This run uses the IHP SG13G2 PDK with a modified .lib file. The gates' delay, capacitance and power values were changed, so the results differ from those of the original IHP SG13G2. The other PDK files (.lef, .gds, wire RC) are unchanged.

--- src/rtl/maple_in_pkg.sv ---
// Shared definitions for the Maple bus receiver: FSM encoding, pattern
// pulse defaults and the REG_INCTRL control/status bit layout.
package maple_in_pkg;

  typedef enum logic [2:0] {
    ST_IDLE,
    ST_START,
    ST_DATA_A,
    ST_DATA_B,
    ST_END
  } state_e;

  localparam int unsigned START_PULSES_DEF = 4;
  localparam int unsigned END_PULSES_DEF   = 2;
  localparam int unsigned CNT_W            = 3;

  // REG_INCTRL write bits
  localparam int unsigned INCTRL_ARM = 0;
  localparam int unsigned INCTRL_CLR = 1;

  // REG_INCTRL read bits
  localparam int unsigned STAT_FRAMING = 0;
  localparam int unsigned STAT_OVERFLOW = 1;
  localparam int unsigned STAT_TIMEOUT = 2;
  localparam int unsigned STAT_BUSY = 3;
  localparam int unsigned STAT_ARMED = 4;

  function automatic logic [4:0] inctrl_status(input logic armed, input logic busy,
                                               input logic err_timeout, input logic err_overflow,
                                               input logic err_framing);
    logic [4:0] st;
    st                = '0;
    st[STAT_ARMED]    = armed;
    st[STAT_BUSY]     = busy;
    st[STAT_TIMEOUT]  = err_timeout;
    st[STAT_OVERFLOW] = err_overflow;
    st[STAT_FRAMING]  = err_framing;
    return st;
  endfunction

  function automatic logic [1:0] inctrl_decode(input logic [7:0] wdata);
    return {wdata[INCTRL_CLR], wdata[INCTRL_ARM]};
  endfunction

endpackage

--- src/rtl/maple_in_sync_edge.sv ---
// Two-flop synchronizer plus rise/fall detection for one Maple line.
// Synced value and prev flop both preset to 1 (idle line level).
module maple_in_sync_edge (
  input  logic clk,
  input  logic rst,
  input  logic din,
  output logic s,
  output logic rise,
  output logic fall
);

  logic [1:0] sync_q, sync_d;
  logic       prev_q, prev_d;

  // next-state for synchronizer chain and previous-sample flop
  always_comb begin
    sync_d = {sync_q[0], din};
    prev_d = sync_q[1];
  end

  // registers, preset to idle-high on reset
  always_ff @(posedge clk) begin
    if (!rst) begin
      sync_q <= '1;
      prev_q <= 1'b1;
    end else begin
      sync_q <= sync_d;
      prev_q <= prev_d;
    end
  end

  assign s    = sync_q[1];
  assign rise = sync_q[1] & ~prev_q;
  assign fall = ~sync_q[1] & prev_q;

endmodule

--- src/rtl/maple_in.sv ---
// Maple bus receiver: detects start pattern, deserializes alternating-phase
// bits MSB-first into bytes, detects end pattern and pushes bytes to the FIFO.
module maple_in #(
  parameter int unsigned TIMEOUT_TICKS = 255,
  parameter int unsigned START_PULSES  = maple_in_pkg::START_PULSES_DEF,
  parameter int unsigned END_PULSES    = maple_in_pkg::END_PULSES_DEF
) (
  input  logic       clk,
  input  logic       rst,
  input  logic       in_p1,
  input  logic       in_p5,
  input  logic       tick,
  input  logic       arm,
  input  logic       tx_active,
  input  logic       clear_err,
  input  logic       fifo_full,
  output logic [7:0] rx_data,
  output logic       rx_strobe,
  output logic       busy,
  output logic       armed,
  output logic       frame_done,
  output logic       err_framing,
  output logic       err_overflow,
  output logic       err_timeout,
  output logic [7:0] byte_count
);
  import maple_in_pkg::*;

  localparam logic [CNT_W-1:0] START_N  = CNT_W'(START_PULSES);
  localparam logic [CNT_W-1:0] END_N    = CNT_W'(END_PULSES);
  localparam logic [7:0]       TMO_LAST = 8'(TIMEOUT_TICKS - 1);

  logic s1, s1_rise, s1_fall, s5, s5_rise, s5_fall;

  maple_in_sync_edge u_sync_p1 (.clk(clk), .rst(rst), .din(in_p1), .s(s1), .rise(s1_rise), .fall(s1_fall));
  maple_in_sync_edge u_sync_p5 (.clk(clk), .rst(rst), .din(in_p5), .s(s5), .rise(s5_rise), .fall(s5_fall));

  state_e           state_q, state_d;
  logic [CNT_W-1:0] pcnt_q, pcnt_d, ecnt_q, ecnt_d;
  logic [2:0]       bitcnt_q, bitcnt_d;
  logic [7:0]       shift_q, shift_d, tmo_q, tmo_d;
  logic [7:0]       rx_data_q, rx_data_d, byte_count_q, byte_count_d;
  logic             rx_strobe_q, rx_strobe_d, frame_done_q, frame_done_d, armed_q, armed_d;
  logic             err_framing_q, err_framing_d, err_overflow_q, err_overflow_d;
  logic             err_timeout_q, err_timeout_d;
  logic             any_edge, timeout, take_bit, bit_val;
  logic [7:0]       shifted;

  // receive FSM, timeout counter and sticky error next-state
  always_comb begin
    state_d        = state_q;
    pcnt_d         = pcnt_q;
    ecnt_d         = ecnt_q;
    bitcnt_d       = bitcnt_q;
    shift_d        = shift_q;
    rx_data_d      = rx_data_q;
    byte_count_d   = byte_count_q;
    rx_strobe_d    = 1'b0;
    frame_done_d   = 1'b0;
    armed_d        = armed_q;
    err_framing_d  = err_framing_q;
    err_overflow_d = err_overflow_q;
    err_timeout_d  = err_timeout_q;
    take_bit       = 1'b0;
    bit_val        = 1'b0;

    any_edge = s1_rise | s1_fall | s5_rise | s5_fall;
    timeout  = (state_q != ST_IDLE) && !any_edge && tick && (tmo_q == TMO_LAST);

    if (state_q == ST_IDLE || any_edge) tmo_d = '0;
    else if (tick)                      tmo_d = tmo_q + 8'd1;
    else                                tmo_d = tmo_q;

    // clear first so an error raised this cycle still lands
    if (clear_err) begin
      err_framing_d  = 1'b0;
      err_overflow_d = 1'b0;
      err_timeout_d  = 1'b0;
    end

    if (state_q == ST_IDLE) begin
      if (arm) armed_d = 1'b1;
      if (armed_q && !tx_active && s1_fall && s5) begin
        state_d      = ST_START;
        pcnt_d       = '0;
        byte_count_d = '0;
        bitcnt_d     = '0;
        shift_d      = '0;
      end
    end else if (tx_active) begin
      state_d = ST_IDLE;
    end else if (s1_fall && s5_fall) begin
      err_framing_d = 1'b1;
      state_d       = ST_IDLE;
    end else if (timeout) begin
      err_timeout_d = 1'b1;
      armed_d       = 1'b0;
      state_d       = ST_IDLE;
    end else begin
      unique case (state_q)
        ST_START: begin
          if (s1_rise) begin
            if (pcnt_q == START_N) begin
              state_d  = ST_DATA_A;
              bitcnt_d = '0;
              shift_d  = '0;
            end else begin
              err_framing_d = 1'b1;
              state_d       = ST_IDLE;
            end
          end else if (s5_fall && !s1 && pcnt_q != '1) begin
            pcnt_d = pcnt_q + 1'b1;
          end
        end
        ST_DATA_A: begin
          if (s1_fall) begin
            take_bit = 1'b1;
            bit_val  = s5;
            state_d  = ST_DATA_B;
          end
        end
        ST_DATA_B: begin
          if (s1_fall && !s5) begin
            if (bitcnt_q == 3'd1) begin
              state_d = ST_END;
              ecnt_d  = CNT_W'(1);
            end else begin
              err_framing_d = 1'b1;
              state_d       = ST_IDLE;
            end
          end else if (s5_fall) begin
            take_bit = 1'b1;
            bit_val  = s1;
            state_d  = ST_DATA_A;
          end
        end
        ST_END: begin
          if (s1_fall && !s5) begin
            if (ecnt_q != '1) ecnt_d = ecnt_q + 1'b1;
          end else if (s5_rise) begin
            state_d = ST_IDLE;
            if (ecnt_q == END_N) begin
              frame_done_d = 1'b1;
              armed_d      = 1'b0;
            end else begin
              err_framing_d = 1'b1;
            end
          end
        end
        default: state_d = ST_IDLE;
      endcase
    end

    shifted = {shift_q[6:0], bit_val};
    if (take_bit) begin
      shift_d  = shifted;
      bitcnt_d = bitcnt_q + 3'd1;
      if (bitcnt_q == 3'd7) begin
        rx_data_d = shifted;
        if (fifo_full) begin
          err_overflow_d = 1'b1;
        end else begin
          rx_strobe_d = 1'b1;
          if (byte_count_q != 8'hFF) byte_count_d = byte_count_q + 8'd1;
        end
      end
    end
  end

  // all receiver state registers
  always_ff @(posedge clk) begin
    if (!rst) begin
      state_q        <= ST_IDLE;
      pcnt_q         <= '0;
      ecnt_q         <= '0;
      bitcnt_q       <= '0;
      shift_q        <= '0;
      tmo_q          <= '0;
      rx_data_q      <= '0;
      byte_count_q   <= '0;
      rx_strobe_q    <= 1'b0;
      frame_done_q   <= 1'b0;
      armed_q        <= 1'b0;
      err_framing_q  <= 1'b0;
      err_overflow_q <= 1'b0;
      err_timeout_q  <= 1'b0;
    end else begin
      state_q        <= state_d;
      pcnt_q         <= pcnt_d;
      ecnt_q         <= ecnt_d;
      bitcnt_q       <= bitcnt_d;
      shift_q        <= shift_d;
      tmo_q          <= tmo_d;
      rx_data_q      <= rx_data_d;
      byte_count_q   <= byte_count_d;
      rx_strobe_q    <= rx_strobe_d;
      frame_done_q   <= frame_done_d;
      armed_q        <= armed_d;
      err_framing_q  <= err_framing_d;
      err_overflow_q <= err_overflow_d;
      err_timeout_q  <= err_timeout_d;
    end
  end

  assign rx_data      = rx_data_q;
  assign rx_strobe    = rx_strobe_q;
  assign busy         = (state_q != ST_IDLE);
  assign armed        = armed_q;
  assign frame_done   = frame_done_q;
  assign err_framing  = err_framing_q;
  assign err_overflow = err_overflow_q;
  assign err_timeout  = err_timeout_q;
  assign byte_count   = byte_count_q;

endmodule

--- config.mk ---
export PLATFORM = ihp-sg13g2
export DESIGN_NAME = maple_in
export DESIGN_NICKNAME = d
export VERILOG_FILES = /design/src/rtl/maple_in_pkg.sv /design/src/rtl/maple_in_sync_edge.sv /design/src/rtl/maple_in.sv
export SDC_FILE = /design/constraint.sdc
export NUM_CORES = 1
export LEC_CHECK = 0
export BUFFER_PORTS_ARGS = -buffer_cell sg13g2_buf_2
export CAP_MARGIN = 15
export CELL_PAD_IN_SITES_DETAIL_PLACEMENT = 1
export CELL_PAD_IN_SITES_GLOBAL_PLACEMENT = 2
export CORE_UTILIZATION = 42
export DETAILED_ROUTE_END_ITERATION = 6
export LIB_FILES = /design/modified/sg13g2_stdcell_typ_1p20V_25C.lib
export PLACE_DENSITY = 0.95
export SYNTH_ARGS = -nofsm -noshare
export SYNTH_HDL_FRONTEND = slang
export SYNTH_SLANG_ARGS = --single-unit
--- constraint.sdc ---
create_clock -name clk -period 2.98 [get_ports clk]
set_clock_uncertainty 0.05 [all_clocks]
set_input_delay 0.149 -clock clk [delete_from_list [all_inputs] [get_ports clk]]
set_output_delay 0.149 -clock clk [all_outputs]
set_load 0.05 [all_outputs]
--- ihp-sg13g2_excerpts/config.mk ---
# Some lines of ihp-sg13g2/config.mk
# A value set with ?= is a default, which the design's own settings replace.
export DONT_USE_CELLS += \
sg13g2_lgcp_1 \
sg13g2_sighold \
sg13g2_slgcp_1 \
sg13g2_dfrbp_2
export MIN_ROUTING_LAYER    ?= Metal2
export MAX_ROUTING_LAYER    ?= Metal5
--- ihp-sg13g2_excerpts/tech.lef ---
# Some lines of ihp-sg13g2/lef/sg13g2_tech.lef
LAYER Metal2
  TYPE ROUTING ;
  DIRECTION VERTICAL ;
  PITCH 0.48 ;
  WIDTH 0.20 ;
END Metal2
LAYER Metal3
  TYPE ROUTING ;
  DIRECTION HORIZONTAL ;
  PITCH 0.42 ;
  WIDTH 0.20 ;
END Metal3
LAYER Metal4
  TYPE ROUTING ;
  DIRECTION VERTICAL ;
  PITCH 0.48 ;
  WIDTH 0.20 ;
END Metal4
LAYER Metal5
  TYPE ROUTING ;
  DIRECTION HORIZONTAL ;
  PITCH 0.42 ;
  WIDTH 0.20 ;
END Metal5
# Some lines of ihp-sg13g2/lef/sg13g2_stdcell.lef
SITE CoreSite
  CLASS CORE ;
  SIZE 0.48 BY 3.78 ;
END CoreSite
--- ihp-sg13g2_excerpts/setRC.tcl ---
# Some lines of ihp-sg13g2/setRC.tcl
# kohm/um and pF/um, for estimates until the routed wires are extracted.
set_layer_rc -layer Metal2 -resistance 2.53519E-03 -capacitance 1.69121E-04
set_layer_rc -layer Metal3 -resistance 1.54329E-03 -capacitance 1.82832E-04
set_layer_rc -layer Metal4 -resistance 6.31424E-04 -capacitance 1.66454E-04
set_layer_rc -layer Metal5 -resistance 6.84051E-04 -capacitance 8.57431E-05
set_wire_rc -signal -resistance 2.07259E-03 -capacitance 1.73072E-04
set_wire_rc -clock -resistance 2.48603E-03 -capacitance 1.44812E-04
--- ihp-sg13g2_excerpts/modified/cells.lib ---
/* Modified .lib (not the original IHP SG13G2 values) */
/* An excerpt, not the whole library; the values are the modified ones that the flow read. Cells:
   for some kinds of gate, the type with the most total area after synthesis (run 1). Some cells of
   the worst setup path after synthesis (run 1) are included. Delay tables are given for some arcs
   of that path, cut to the rows and columns near its slews and loads. Where several tables fit an
   arc's edges, the slowest sets its delay; tables that set no delay on this path are left out.
   Further tables are examples, with their first few index points only. Everything else is left out.
   */
/* /design/modified/sg13g2_stdcell_typ_1p20V_25C.lib (modified) */
library (sg13g2_stdcell_typ_1p20V_25C) {
  delay_model : table_lookup;
  capacitive_load_unit (1,pf);
  leakage_power_unit : "1pW";
  time_unit : "1ns";
  voltage_unit : "1V";
  nom_voltage : 1.2;
  power_lut_template (POWER_7x7ds1) {
    variable_1 : input_transition_time;
    variable_2 : total_output_net_capacitance;
  }
  lu_table_template (TIMING_DELAY_7x7ds1) {
    variable_1 : input_net_transition;
    variable_2 : total_output_net_capacitance;
  }
  power_lut_template (passive_POWER_7x1ds1) {
    variable_1 : input_transition_time;
  }
  cell (sg13g2_a21oi_1) {
    area : 9.072;
    cell_leakage_power : 159.123;
    pin (Y) {
      direction : "output";
      function : "!((A1*A2)+B1)";
      internal_power () {
        related_pin : "B1";
        rise_power (POWER_7x7ds1) {
          index_1 ("0.0186, 0.0966, 0.174");
          index_2 ("0.001, 0.0234");
          values ( \
            "0.00238116, 0.00285625", \
            "0.00231805, 0.00259201", \
            "0.00248156, 0.00251073" \
          );
        }
      }
    }
    pin (A1) {
      direction : "input";
      capacitance : 0.00301392;
    }
    pin (A2) {
      direction : "input";
      capacitance : 0.00304949;
    }
    pin (B1) {
      direction : "input";
      capacitance : 0.00287829;
    }
  }
  cell (sg13g2_a22oi_1) {
    area : 10.8486;
    pin (Y) {
      direction : "output";
      function : "!((A1*A2)+(B1*B2))";
      timing () {
        related_pin : "B1";
        timing_sense : negative_unate;
        timing_type : combinational;
        when : "(A1 * !A2)";
        cell_rise (TIMING_DELAY_7x7ds1) {
          index_1 ("0.0186, 0.0966");
          index_2 ("0.001, 0.0234");
          values ( \
            "0.0632835, 0.210106", \
            "0.0972289, 0.250002" \
          );
        }
      }
    }
    pin (A1) {
      direction : "input";
      capacitance : 0.00310361;
    }
    pin (A2) {
      direction : "input";
      capacitance : 0.00309569;
    }
    pin (B1) {
      direction : "input";
      capacitance : 0.00303787;
    }
    pin (B2) {
      direction : "input";
      capacitance : 0.00301539;
    }
  }
  cell (sg13g2_and2_1) {
    area : 9.072;
    cell_leakage_power : 155.499;
    pin (X) {
      direction : "output";
      function : "(A*B)";
      timing () {
        related_pin : "A";
        timing_sense : positive_unate;
        timing_type : combinational;
        cell_rise (TIMING_DELAY_7x7ds1) {
          index_1 ("0.0186, 0.0966, 0.174");
          index_2 ("0.001, 0.0234");
          values ( \
            "0.0556899, 0.113469", \
            "0.0827292, 0.141326", \
            "0.100473, 0.159764" \
          );
        }
      }
    }
    pin (A) {
      direction : "input";
      capacitance : 0.00221203;
    }
    pin (B) {
      direction : "input";
      capacitance : 0.00220642;
    }
  }
  cell (sg13g2_buf_1) {
    area : 7.2576;
    cell_leakage_power : 178.714;
    pin (X) {
      direction : "output";
      function : "A";
    }
    pin (A) {
      direction : "input";
      capacitance : 0.00237656;
    }
  }
  cell (sg13g2_buf_2) {
    area : 9.072;
    pin (X) {
      direction : "output";
      function : "A";
      timing () {
        related_pin : "A";
        timing_sense : positive_unate;
        timing_type : combinational;
        cell_fall (TIMING_DELAY_7x7ds1) {
          index_1 ("0.0186, 0.0966, 0.174");
          index_2 ("0.001, 0.0468");
          values ( \
            "0.0616582, 0.123794", \
            "0.098302, 0.16175", \
            "0.122394, 0.187766" \
          );
        }
      }
    }
    pin (A) {
      direction : "input";
      capacitance : 0.00275022;
    }
  }
  cell (sg13g2_dfrbpq_1) {
    area : 48.9888;
    cell_leakage_power : 530.937;
    pin (Q) {
      direction : "output";
      function : "IQ";
      timing () {
        related_pin : "CLK";
        timing_sense : non_unate;
        timing_type : rising_edge;
        cell_fall (TIMING_DELAY_7x7ds1) {
          index_1 ("0.0186, 0.0966, 0.174");
          index_2 ("0.001, 0.0234");
          values ( \
            "0.103371, 0.140109", \
            "0.128569, 0.165392", \
            "0.145509, 0.182312" \
          );
        }
      }
    }
    pin (CLK) {
      direction : "input";
      capacitance : 0.00268659;
      internal_power () {
        rise_power (passive_POWER_7x1ds1) {
          index_1 ("0.0186, 0.0966, 0.174");
          values ( \
            "0.0112677, 0.0108737, 0.0109006" \
          );
        }
      }
    }
    pin (D) {
      direction : "input";
      capacitance : 0.00137703;
    }
    pin (RESET_B) {
      direction : "input";
      capacitance : 0.00493406;
    }
    ff (IQ,IQN) {
      clear : "RESET_B'";
      clocked_on : "CLK";
      next_state : "D";
    }
  }
  cell (sg13g2_inv_1) {
    area : 5.4432;
    cell_leakage_power : 51.6626;
    pin (Y) {
      direction : "output";
      function : "!(A)";
    }
    pin (A) {
      direction : "input";
      capacitance : 0.00272408;
    }
  }
  cell (sg13g2_inv_2) {
    area : 7.2576;
    pin (Y) {
      direction : "output";
      function : "!(A)";
      timing () {
        related_pin : "A";
        timing_sense : negative_unate;
        timing_type : combinational;
        cell_fall (TIMING_DELAY_7x7ds1) {
          index_1 ("0.174, 0.3294, 0.6408");
          index_2 ("0.0468, 0.078, 0.1296");
          values ( \
            "0.136071, 0.176051, 0.233455", \
            "0.181688, 0.233112, 0.302819", \
            "0.249102, 0.318947, 0.411267" \
          );
        }
      }
    }
    pin (A) {
      direction : "input";
      capacitance : 0.00539114;
    }
  }
  cell (sg13g2_nand2_1) {
    area : 7.2576;
    cell_leakage_power : 132.43;
    pin (Y) {
      direction : "output";
      function : "!(A*B)";
      internal_power () {
        related_pin : "B";
        rise_power (POWER_7x7ds1) {
          index_1 ("0.0186, 0.0966");
          index_2 ("0.001, 0.0234, 0.039");
          values ( \
            "0.00222505, 0.00239335, 0.00236519", \
            "0.00205104, 0.00223807, 0.002244" \
          );
        }
      }
    }
    pin (A) {
      direction : "input";
      capacitance : 0.00282821;
    }
    pin (B) {
      direction : "input";
      capacitance : 0.00291856;
    }
  }
  cell (sg13g2_nand2b_2) {
    area : 14.5152;
    pin (Y) {
      direction : "output";
      function : "!(!A_N*B)";
      timing () {
        related_pin : "A_N";
        timing_sense : positive_unate;
        timing_type : combinational;
        cell_rise (TIMING_DELAY_7x7ds1) {
          index_1 ("0.0186, 0.0966, 0.174");
          index_2 ("0.001, 0.0468");
          values ( \
            "0.0583943, 0.117158", \
            "0.09229, 0.151594", \
            "0.11519, 0.175468" \
          );
        }
      }
    }
    pin (A_N) {
      direction : "input";
      capacitance : 0.00215569;
    }
    pin (B) {
      direction : "input";
      capacitance : 0.00550335;
    }
  }
  cell (sg13g2_nor2_1) {
    area : 7.2576;
    cell_leakage_power : 74.6312;
    pin (Y) {
      direction : "output";
      function : "!(A+B)";
    }
    pin (A) {
      direction : "input";
      capacitance : 0.00228051;
    }
    pin (B) {
      direction : "input";
      capacitance : 0.00218929;
    }
  }
  cell (sg13g2_nor3_2) {
    area : 16.3296;
    pin (Y) {
      direction : "output";
      function : "!(A+B+C)";
      timing () {
        related_pin : "A";
        timing_sense : negative_unate;
        timing_type : combinational;
        cell_rise (TIMING_DELAY_7x7ds1) {
          index_1 ("0.0186, 0.0966");
          index_2 ("0.001, 0.0468, 0.078");
          values ( \
            "0.0823881, 0.323925, 0.485958", \
            "0.111971, 0.356208, 0.518827" \
          );
        }
      }
    }
    pin (A) {
      direction : "input";
      capacitance : 0.00431977;
    }
    pin (B) {
      direction : "input";
      capacitance : 0.00431385;
    }
    pin (C) {
      direction : "input";
      capacitance : 0.00417889;
    }
  }
  cell (sg13g2_o21ai_1) {
    area : 9.072;
    cell_leakage_power : 198.825;
    pin (Y) {
      direction : "output";
      function : "!((A1+A2)*B1)";
      timing () {
        related_pin : "A2";
        timing_sense : negative_unate;
        timing_type : combinational;
        cell_fall (TIMING_DELAY_7x7ds1) {
          index_1 ("0.0186, 0.0966");
          index_2 ("0.001, 0.0234, 0.039");
          values ( \
            "0.0294918, 0.100255, 0.148395", \
            "0.0469242, 0.126556, 0.175318" \
          );
        }
      }
    }
    pin (A1) {
      direction : "input";
      capacitance : 0.00286582;
    }
    pin (A2) {
      direction : "input";
      capacitance : 0.00283951;
    }
    pin (B1) {
      direction : "input";
      capacitance : 0.00272819;
    }
  }
  cell (sg13g2_or4_1) {
    area : 14.5152;
    cell_leakage_power : 165.065;
    pin (X) {
      direction : "output";
      function : "(A+B+C+D)";
      timing () {
        related_pin : "B";
        timing_sense : positive_unate;
        timing_type : combinational;
        cell_fall (TIMING_DELAY_7x7ds1) {
          index_1 ("0.0186, 0.0966, 0.174");
          index_2 ("0.001, 0.0234");
          values ( \
            "0.13418, 0.198511", \
            "0.15381, 0.218256", \
            "0.168466, 0.233364" \
          );
        }
      }
    }
    pin (A) {
      direction : "input";
      capacitance : 0.00235494;
    }
    pin (B) {
      direction : "input";
      capacitance : 0.00227241;
    }
    pin (C) {
      direction : "input";
      capacitance : 0.00224259;
    }
    pin (D) {
      direction : "input";
      capacitance : 0.00216788;
    }
  }
  cell (sg13g2_tiehi) {
    area : 7.2576;
    cell_leakage_power : 89.4218;
    pin (L_HI) {
      direction : "output";
      function : "1";
    }
  }
  cell (sg13g2_xnor2_1) {
    area : 14.5152;
    cell_leakage_power : 225.93;
    pin (Y) {
      direction : "output";
      function : "!(A^B)";
      timing () {
        related_pin : "A";
        timing_sense : non_unate;
        timing_type : combinational;
        cell_rise (TIMING_DELAY_7x7ds1) {
          index_1 ("0.0186, 0.0966, 0.174");
          index_2 ("0.001, 0.0234");
          values ( \
            "0.0337256, 0.115577", \
            "0.0508014, 0.135521", \
            "0.0614093, 0.152748" \
          );
        }
      }
    }
    pin (A) {
      direction : "input";
      capacitance : 0.00477852;
    }
    pin (B) {
      direction : "input";
      capacitance : 0.00432506;
    }
  }
}
The following results are with the modified .lib, not the original.
# The excerpt's cells in the synthesized netlist (run 1)
# cell_type count area_um2
set synth_cells_by_type {}
lappend synth_cells_by_type {dfrbpq_1 55 2694.4}
lappend synth_cells_by_type {nand2_1 40 290.3}
lappend synth_cells_by_type {a21oi_1 29 263.1}
lappend synth_cells_by_type {o21ai_1 27 244.9}
lappend synth_cells_by_type {nor2_1 32 232.2}
lappend synth_cells_by_type {inv_1 27 147.0}
lappend synth_cells_by_type {a22oi_1 9 97.6}
lappend synth_cells_by_type {xnor2_1 5 72.6}
lappend synth_cells_by_type {nor3_2 3 49.0}
lappend synth_cells_by_type {and2_1 5 45.4}
lappend synth_cells_by_type {buf_1 5 36.3}
lappend synth_cells_by_type {or4_1 2 29.0}
lappend synth_cells_by_type {buf_2 3 27.2}
lappend synth_cells_by_type {nand2b_2 1 14.5}
lappend synth_cells_by_type {inv_2 1 7.3}
lappend synth_cells_by_type {tiehi 1 7.3}
lappend synth_cells_by_type {{types not in the excerpt (20)} 92 997.9}
lappend synth_cells_by_type {{all cells} 337 5256.0}

# Cell delays on the worst setup path before layout (run 1)
# No wires, ideal clock.
dict set report synth_path_start {
  path_kind {reg-to-reg}
  launch_clock_arrival_ns 0.0000
}
# cell_type arc edges in_slew_ns fanout output_load_pF cell_delay_ns
set synth_arcs {}
lappend synth_arcs {dfrbpq_1 {CLK to Q} {rise to fall} 0.0000 7 0.0190 0.1269}
lappend synth_arcs {nor3_2 {A to Y} {fall to rise} 0.0443 7 0.0218 0.2023}
lappend synth_arcs {inv_2 {A to Y} {rise to fall} 0.2014 7 0.0675 0.1720}
lappend synth_arcs {or4_1 {B to X} {fall to fall} 0.1279 1 0.0027 0.1647}
lappend synth_arcs {buf_2 {A to X} {fall to fall} 0.0308 6 0.0171 0.0893}
lappend synth_arcs {a22oi_1 {B1 to Y} {fall to rise} 0.0397 3 0.0083 0.1206}
lappend synth_arcs {nand2b_2 {A_N to Y} {rise to rise} 0.1228 7 0.0210 0.1261}
lappend synth_arcs {o21ai_1 {A2 to Y} {rise to fall} 0.0563 1 0.0014 0.0392}
dict set report synth_path_end {
  t_arrival_ns 1.0410
  required_ns 2.8507
  slack_ns 1.8096
}

The following results are with the modified .lib, not the original.
==> results of run 1 <==
Yosys cell counts, drive strengths merged:
| library cell | instances |
|---|---|
| and3 | 2 |
| and2 | 5 |
| or4 | 2 |
| a21oi | 31 |
| tiehi | 1 |
| xor2 | 3 |
| nand2 | 40 |
| nor2b | 9 |
| nor3 | 14 |
| nor2 | 34 |
| nand4 | 9 |
| or3 | 2 |
| a22oi | 9 |
| nor4 | 6 |
| nand3 | 16 |
| a21o | 4 |
| a221oi | 2 |
| dfrbpq | 55 |
| buf | 11 |
| inv | 28 |
| and4 | 2 |
| o21ai | 27 |
| nand2b | 14 |
| nand3b | 3 |
| or2 | 3 |
| xnor2 | 5 |
metal layers:
layer / routed length [um] / vias to the layer above
Metal1: - / 1337
Metal2: 5394 / 1100
Metal3: 4427 / 37
Metal4: 222 / 4
Metal5: 60 / -
worst max-delay path: stages, from the launching register on:
cell      delay (ns)
dfrbpq_1        0.14
buf_1           0.15
nor2b_2         0.11
nor4_1          0.31
nand3_1         0.32
nor3_1          0.21
o21ai_1         0.07
inv_1           0.03
where the power goes:
group,switching [mW],internal [mW]
registers,0.00200,1.01
clock network,0.152,0.140
logic,0.0287,0.0132
final cells by class:
class | instances | area, um2
clock buffer | 10 | 139.7
fill | 870 | 6120
inverter | 28 | 154.2
multi-input combinational | 242 | 2284
sequential | 55 | 2694
tie | 55 | 399.2
timing repair buffer | 47 | 415.5
registers in the layout, indices dropped and copies added (netlist names):
signal / flops
u_sync_p1.prev_q: 1
err_timeout: 1
pcnt_q: 3
u_sync_p5.prev_q: 1
frame_done: 1
state_q: 3
tmo_q: 8
u_sync_p1.sync_q: 2
armed: 1
u_sync_p5.sync_q: 2
ecnt_q: 3
err_framing: 1
bitcnt_q: 3
rx_strobe: 1
byte_count: 8
err_overflow: 1
rx_data: 8
shift_q: 7
cells by family after synthesis:
kind of cell	count (synthesis)	share of synthesized area, %
other	1	0.1381
AO/OA/AOI/OAI	73	13.59
XOR/XNOR	8	2.209
flip-flops	55	51.26
buffers and inverters	39	5.144
AND/OR/NAND/NOR	161	27.65
per-stage QoR:
step	util, %	hold WS [ns]	power (mW)	area, um2	cells
finish	49.87	0.04102	1.346	6087	437
global route	49.87	0.02272	1.390	6087	437
CTS	49.87	0.01981	1.359	6087	437
detailed placement	48.45	0.1334	1.065	5915	425
global placement	48.45	0.1299	1.064	5915	425
floorplan	-	0.1283	1.050	5648	391
final timing paths:
kind | cells past startpoint | to | from | slack (ns)
worst max-delay path | 7 | err_timeout | u_sync_p5.sync_q[1] | 1.53
worst min-delay path | 3 | tmo_q[0] | tick | 0.04
worst max register to register | 7 | err_timeout | u_sync_p5.sync_q[1] | 1.53
worst min register to register | 1 | u_sync_p5.sync_q[1] | u_sync_p5.sync_q[0] | 0.14
==> impl_metrics.env, run 1 <==
export IMPL_grt_max_degree=9
export IMPL_h_tree_depth=3
export IMPL_cts_resized_gates=0
export IMPL_slew_headroom_pct=76.79
export IMPL_cts_sinks=55
export IMPL_gr_total_overflow=0
export IMPL_fanout_violations=0
export IMPL_timing_critical_path_to_type="register"
export IMPL_cts_buffers=9
export IMPL_status="completed"
export IMPL_max_cap_violations=0
export IMPL_dr_pass1_iters=6
export IMPL_cts_root_buffer="buf_4"
export IMPL_fin_nets=447
export IMPL_pre_cts_ws_ns=1.555
export IMPL_yosys_warnings=1
export IMPL_slew_violations=0
export IMPL_layout_cell_share_with_drive_strength_beyond_1_pct=12.13
export IMPL_post_dp_hpwl_um=7747
export IMPL_grt_use_metal3_pct=10.50
export IMPL_drc_errors=0
export IMPL_ir_worst_vdd_v=0.001899
export IMPL_avgViaCountPerCell=5.670
export IMPL_clk_insertion_delay_late_ns=0.24
export IMPL_core_area_um2=12210
export IMPL_detail_route_antenna_nets=0
export IMPL_clock_pin_slew_of_the_registers_on_the_worst_case_setup_and_hold_paths_ns=0.05
export IMPL_count_of_input_and_output_buffers=31
export IMPL_flow_area_growth_from_synthesis_pct=15.81
export IMPL_cellLeakagePower_nw=536.4
export IMPL_first_pass_grt_wire_length_um=16720
export IMPL_synth_largest_area_cell="dfrbpq_1"
export IMPL_worst_slew_pin_slew_ns=0.5819
export IMPL_tritoncts_clock_tree="done"
export IMPL_layout_cells_most_common_list="dfrbpq_1, tiehi, nand2_1, nor2_1, buf_2"
export IMPL_rsz0062_at_grt="no"
export IMPL_first_global_vias=2635
export IMPL_period_minus_slack_ns=1.452
export IMPL_post_synth_cell_area_avg_um2=15.60
export IMPL_die_area_um2=21570
export IMPL_fp_row_count=29
export IMPL_track_usage_pct=6.777
export IMPL_clockBufferDepth=2
export IMPL_synth_top_cells_by_area="dfrbpq_1, nand2_1, a21oi_1"
export IMPL_p_per_area_nw_per_um2=221.1
export IMPL_drt_wl_total_um=10110
export IMPL_critPathLaunchType="register"
export IMPL_critPathArrivalTime_ns=1.57
export IMPL_setup_viol=0
export IMPL_die_height_um=146.9
export IMPL_synth_seq_cells=55
export IMPL_gr_usage_metal2_pct=17.40
export IMPL_antenna_cells=0
export IMPL_post_syn_instances=337
export IMPL_yosysSeqAreaShare_pct=51.26
export IMPL_gr_max_usage_layer="Metal2"
export IMPL_grt_metal4_usage_pct=0.04290
export IMPL_detail_route_iter0_violations=111
export IMPL_synth_area_um2=5256
export IMPL_hold_class="primary input to register"
export IMPL_die_width_um=146.9
export IMPL_io_pin_count=32
export IMPL_hold_buffers=2
export IMPL_layout_setup_ws_ns=1.528
export IMPL_via_count=2478
export IMPL_tapCellCount=0
export IMPL_initial_utilization_pct=43.06
export IMPL_yosysTopAreaCellShare_pct=51.26
export IMPL_totalNegativeSetupSlack_ns=0
export IMPL_cts_repair_timing_setup_buffer_count=0
export IMPL_grt_antenna_before_repair=0
export IMPL_gp_congestion=0.4926
export IMPL_finalHoldViolCount=0
export IMPL_worstPathMaxFanout=7
export IMPL_maxClockFrequency_ghz=0.6888
export IMPL_yosysUniqueCellTypes=36
export IMPL_layout_worst_path_cycle_share_pct=48.72
export IMPL_crit_type="register to register"
export IMPL_wire_per_inst_um=23.12
export IMPL_worst_ep_required_time_ns=3.10
Note: power is estimated with default switching activity, not from simulation.
==> run 2: changes to the inputs <==
Settings changed: CORE_UTILIZATION 42 to 35, PLACE_DENSITY 0.95 to 0.86.
Clock period 2.98 ns to 1.2 ns, I/O delays scaled along.
The following results are with the modified .lib, not the original.
==> run 2 against run 1 <==
  * Via count rose by 6.5%
  * Global-route usage decreased by 0.50 points
  * Critical path type unchanged
  * Largest cell class unchanged
  * Critical path depth grew 1
==> impl_metrics.env, run 2 (synthesis gave the netlist of run 1 again) <==
export IMPL_status="completed"
export IMPL_kind_of_cell_adding_the_most_delay_to_the_critical_path="simple AND/OR/NAND/NOR gates"
export IMPL_die_width_um=157.6
export IMPL_detail_route_antenna_nets=0
export IMPL_io_pin_count=32
export IMPL_timing_hold_ws_ns=0.07626
export IMPL_grt_max_degree=9
export IMPL_finalHoldViolCount=0
export IMPL_first_global_vias=2853
export IMPL_worst_slew_pin_slew_ns=0.2391
export IMPL_tapCellCount=0
export IMPL_slew_headroom_pct=90.46
export IMPL_wire_per_inst_um=22.19
export IMPL_count_of_input_and_output_buffers=31
export IMPL_h_tree_depth=3
export IMPL_grt_antenna_before_repair=0
export IMPL_post_layout_total_power_mw=3.397
export IMPL_antenna_cells=0
export IMPL_period_minus_slack_ns=1.161
export IMPL_avgViaCountPerCell=5.364
export IMPL_critPathLaunchType="register"
export IMPL_worst_ep_required_time_ns=1.31
export IMPL_tritoncts_clock_tree="done"
export IMPL_fp_row_count=32
export IMPL_die_height_um=157.6
export IMPL_most_common_cell_after_layout_fill_and_taps_aside="tiehi"
export IMPL_layout_cell_share_with_drive_strength_beyond_1_pct=18.90
export IMPL_slew_violations=0
export IMPL_cts_buffers=9
export IMPL_cellLeakagePower_nw=715.0
export IMPL_ir_worst_vdd_v=0.02322
export IMPL_setup_viol=0
export IMPL_die_area_um2=24820
export IMPL_fin_nets=502
export IMPL_hold_class="primary input to register"
export IMPL_via_count=2639
export IMPL_crit_type="register to register"
export IMPL_maxClockFrequency_ghz=0.8610
export IMPL_gp_congestion=0.4787
export IMPL_p_per_area_nw_per_um2=501.6
export IMPL_clock_pin_slew_of_the_registers_on_the_worst_case_setup_and_hold_paths_ns=0.06
export IMPL_timing_critical_path_to_type="register"
export IMPL_max_stage_delay_ns=0.21
export IMPL_cts_root_buffer="buf_4"
export IMPL_post_dp_hpwl_um=8400
export IMPL_cts_sinks=55
export IMPL_clk_insertion_delay_late_ns=0.25
export IMPL_first_pass_grt_wire_length_um=17810
export IMPL_drc_errors=0
export IMPL_dr_pass1_iters=4
export IMPL_flow_area_growth_from_synthesis_pct=28.82
export IMPL_totalNegativeSetupSlack_ns=0
export IMPL_layout_cells_most_common_list="tiehi, dfrbpq_1, buf_1, buf_2, nand2_1"
export IMPL_core_area_um2=14750
export IMPL_drt_wl_total_um=10920
export IMPL_track_usage_pct=6.275
export IMPL_count_of_buffering_cells_on_the_critical_path_with_inverters_included=2
export IMPL_initial_utilization_pct=35.64
export IMPL_rsz0062_at_grt="yes"
export IMPL_worstPathMaxFanout=7
export IMPL_gr_total_overflow=0
export IMPL_layout_worst_path_cycle_share_pct=96.78
export IMPL_max_cap_violations=0
export IMPL_crit_chain="nor2b_2, nand3b_1, buf_1, a21oi_2, buf_8, nor2_2, a22oi_1, nor2_1"
export IMPL_clockBufferDepth=2
export IMPL_slowest_stage="nor2b_2"
export IMPL_fanout_violations=0
export IMPL_detail_route_iter0_violations=99
export IMPL_critPathArrivalTime_ns=1.27
-- run 2: what timing repair did --
action	CTS	global route
endpoints found under the setup margin	8	36
pin swaps	3	22
setup buffers	7	12
hold buffers	7	0
cloned	0	0
hold endpoints to repair	9	0
gates resized for setup	4	27
-- run 2: power breakdown --
| part | total [mW] | internal (mW) | switching [mW] |
|---|---|---|---|
| Clock | 0.754 | 0.349 | 0.405 |
| Sequential | 2.51 | 2.51 | 0.00479 |
| Combinational | 0.132 | 0.0538 | 0.0780 |
-- run 2: through the flow --
stage | utilization [%] | cell area (um2) | setup slack (ns) | instances
detailed placement | 41.88 | 6176 | -0.08678 | 457
floorplan | - | 5648 | 0.02965 | 391
global route | 45.92 | 6771 | -0.03847 | 492
global placement | 41.88 | 6176 | 0.009351 | 457
finish | 45.92 | 6771 | 0.03860 | 492
CTS | 44.08 | 6501 | -0.003248 | 481
-- run 2: worst min-delay path: cells and delay by family --
kind                   cells  cell delay, ns
and+or+nand+nor            1            0.05
AOI/OAI and AO/OA          1            0.07
buffers and inverters      2            0.18
-- run 2: worst paths after layout --
check / startpoint / to / slack [ns] / depth (start not counted)
worst max register to register: u_sync_p5.prev_q / byte_count[0] / 0.04 / 8
worst min register to register: u_sync_p5.sync_q[0] / u_sync_p5.sync_q[1] / 0.14 / 1
worst min-delay path: tx_active / state_q[2] / 0.08 / 4
worst max-delay path: u_sync_p5.prev_q / byte_count[0] / 0.04 / 8
-- run 2: metal layers --
metal	track usage, %	routed length [um]
Metal2	15.82	6211
Metal5	0	0
Metal3	9.918	4518
Metal4	0	188
-- run 2: final cells by class --
type / instances / area (um2)
fillers: 1070 / 7976
repair buffers: 102 / 994.3
tie cells: 55 / 399.2
multi-input cells: 242 / 2386
flip-flops and latches: 55 / 2698
inverters: 28 / 154.2
clock buffers: 10 / 139.7
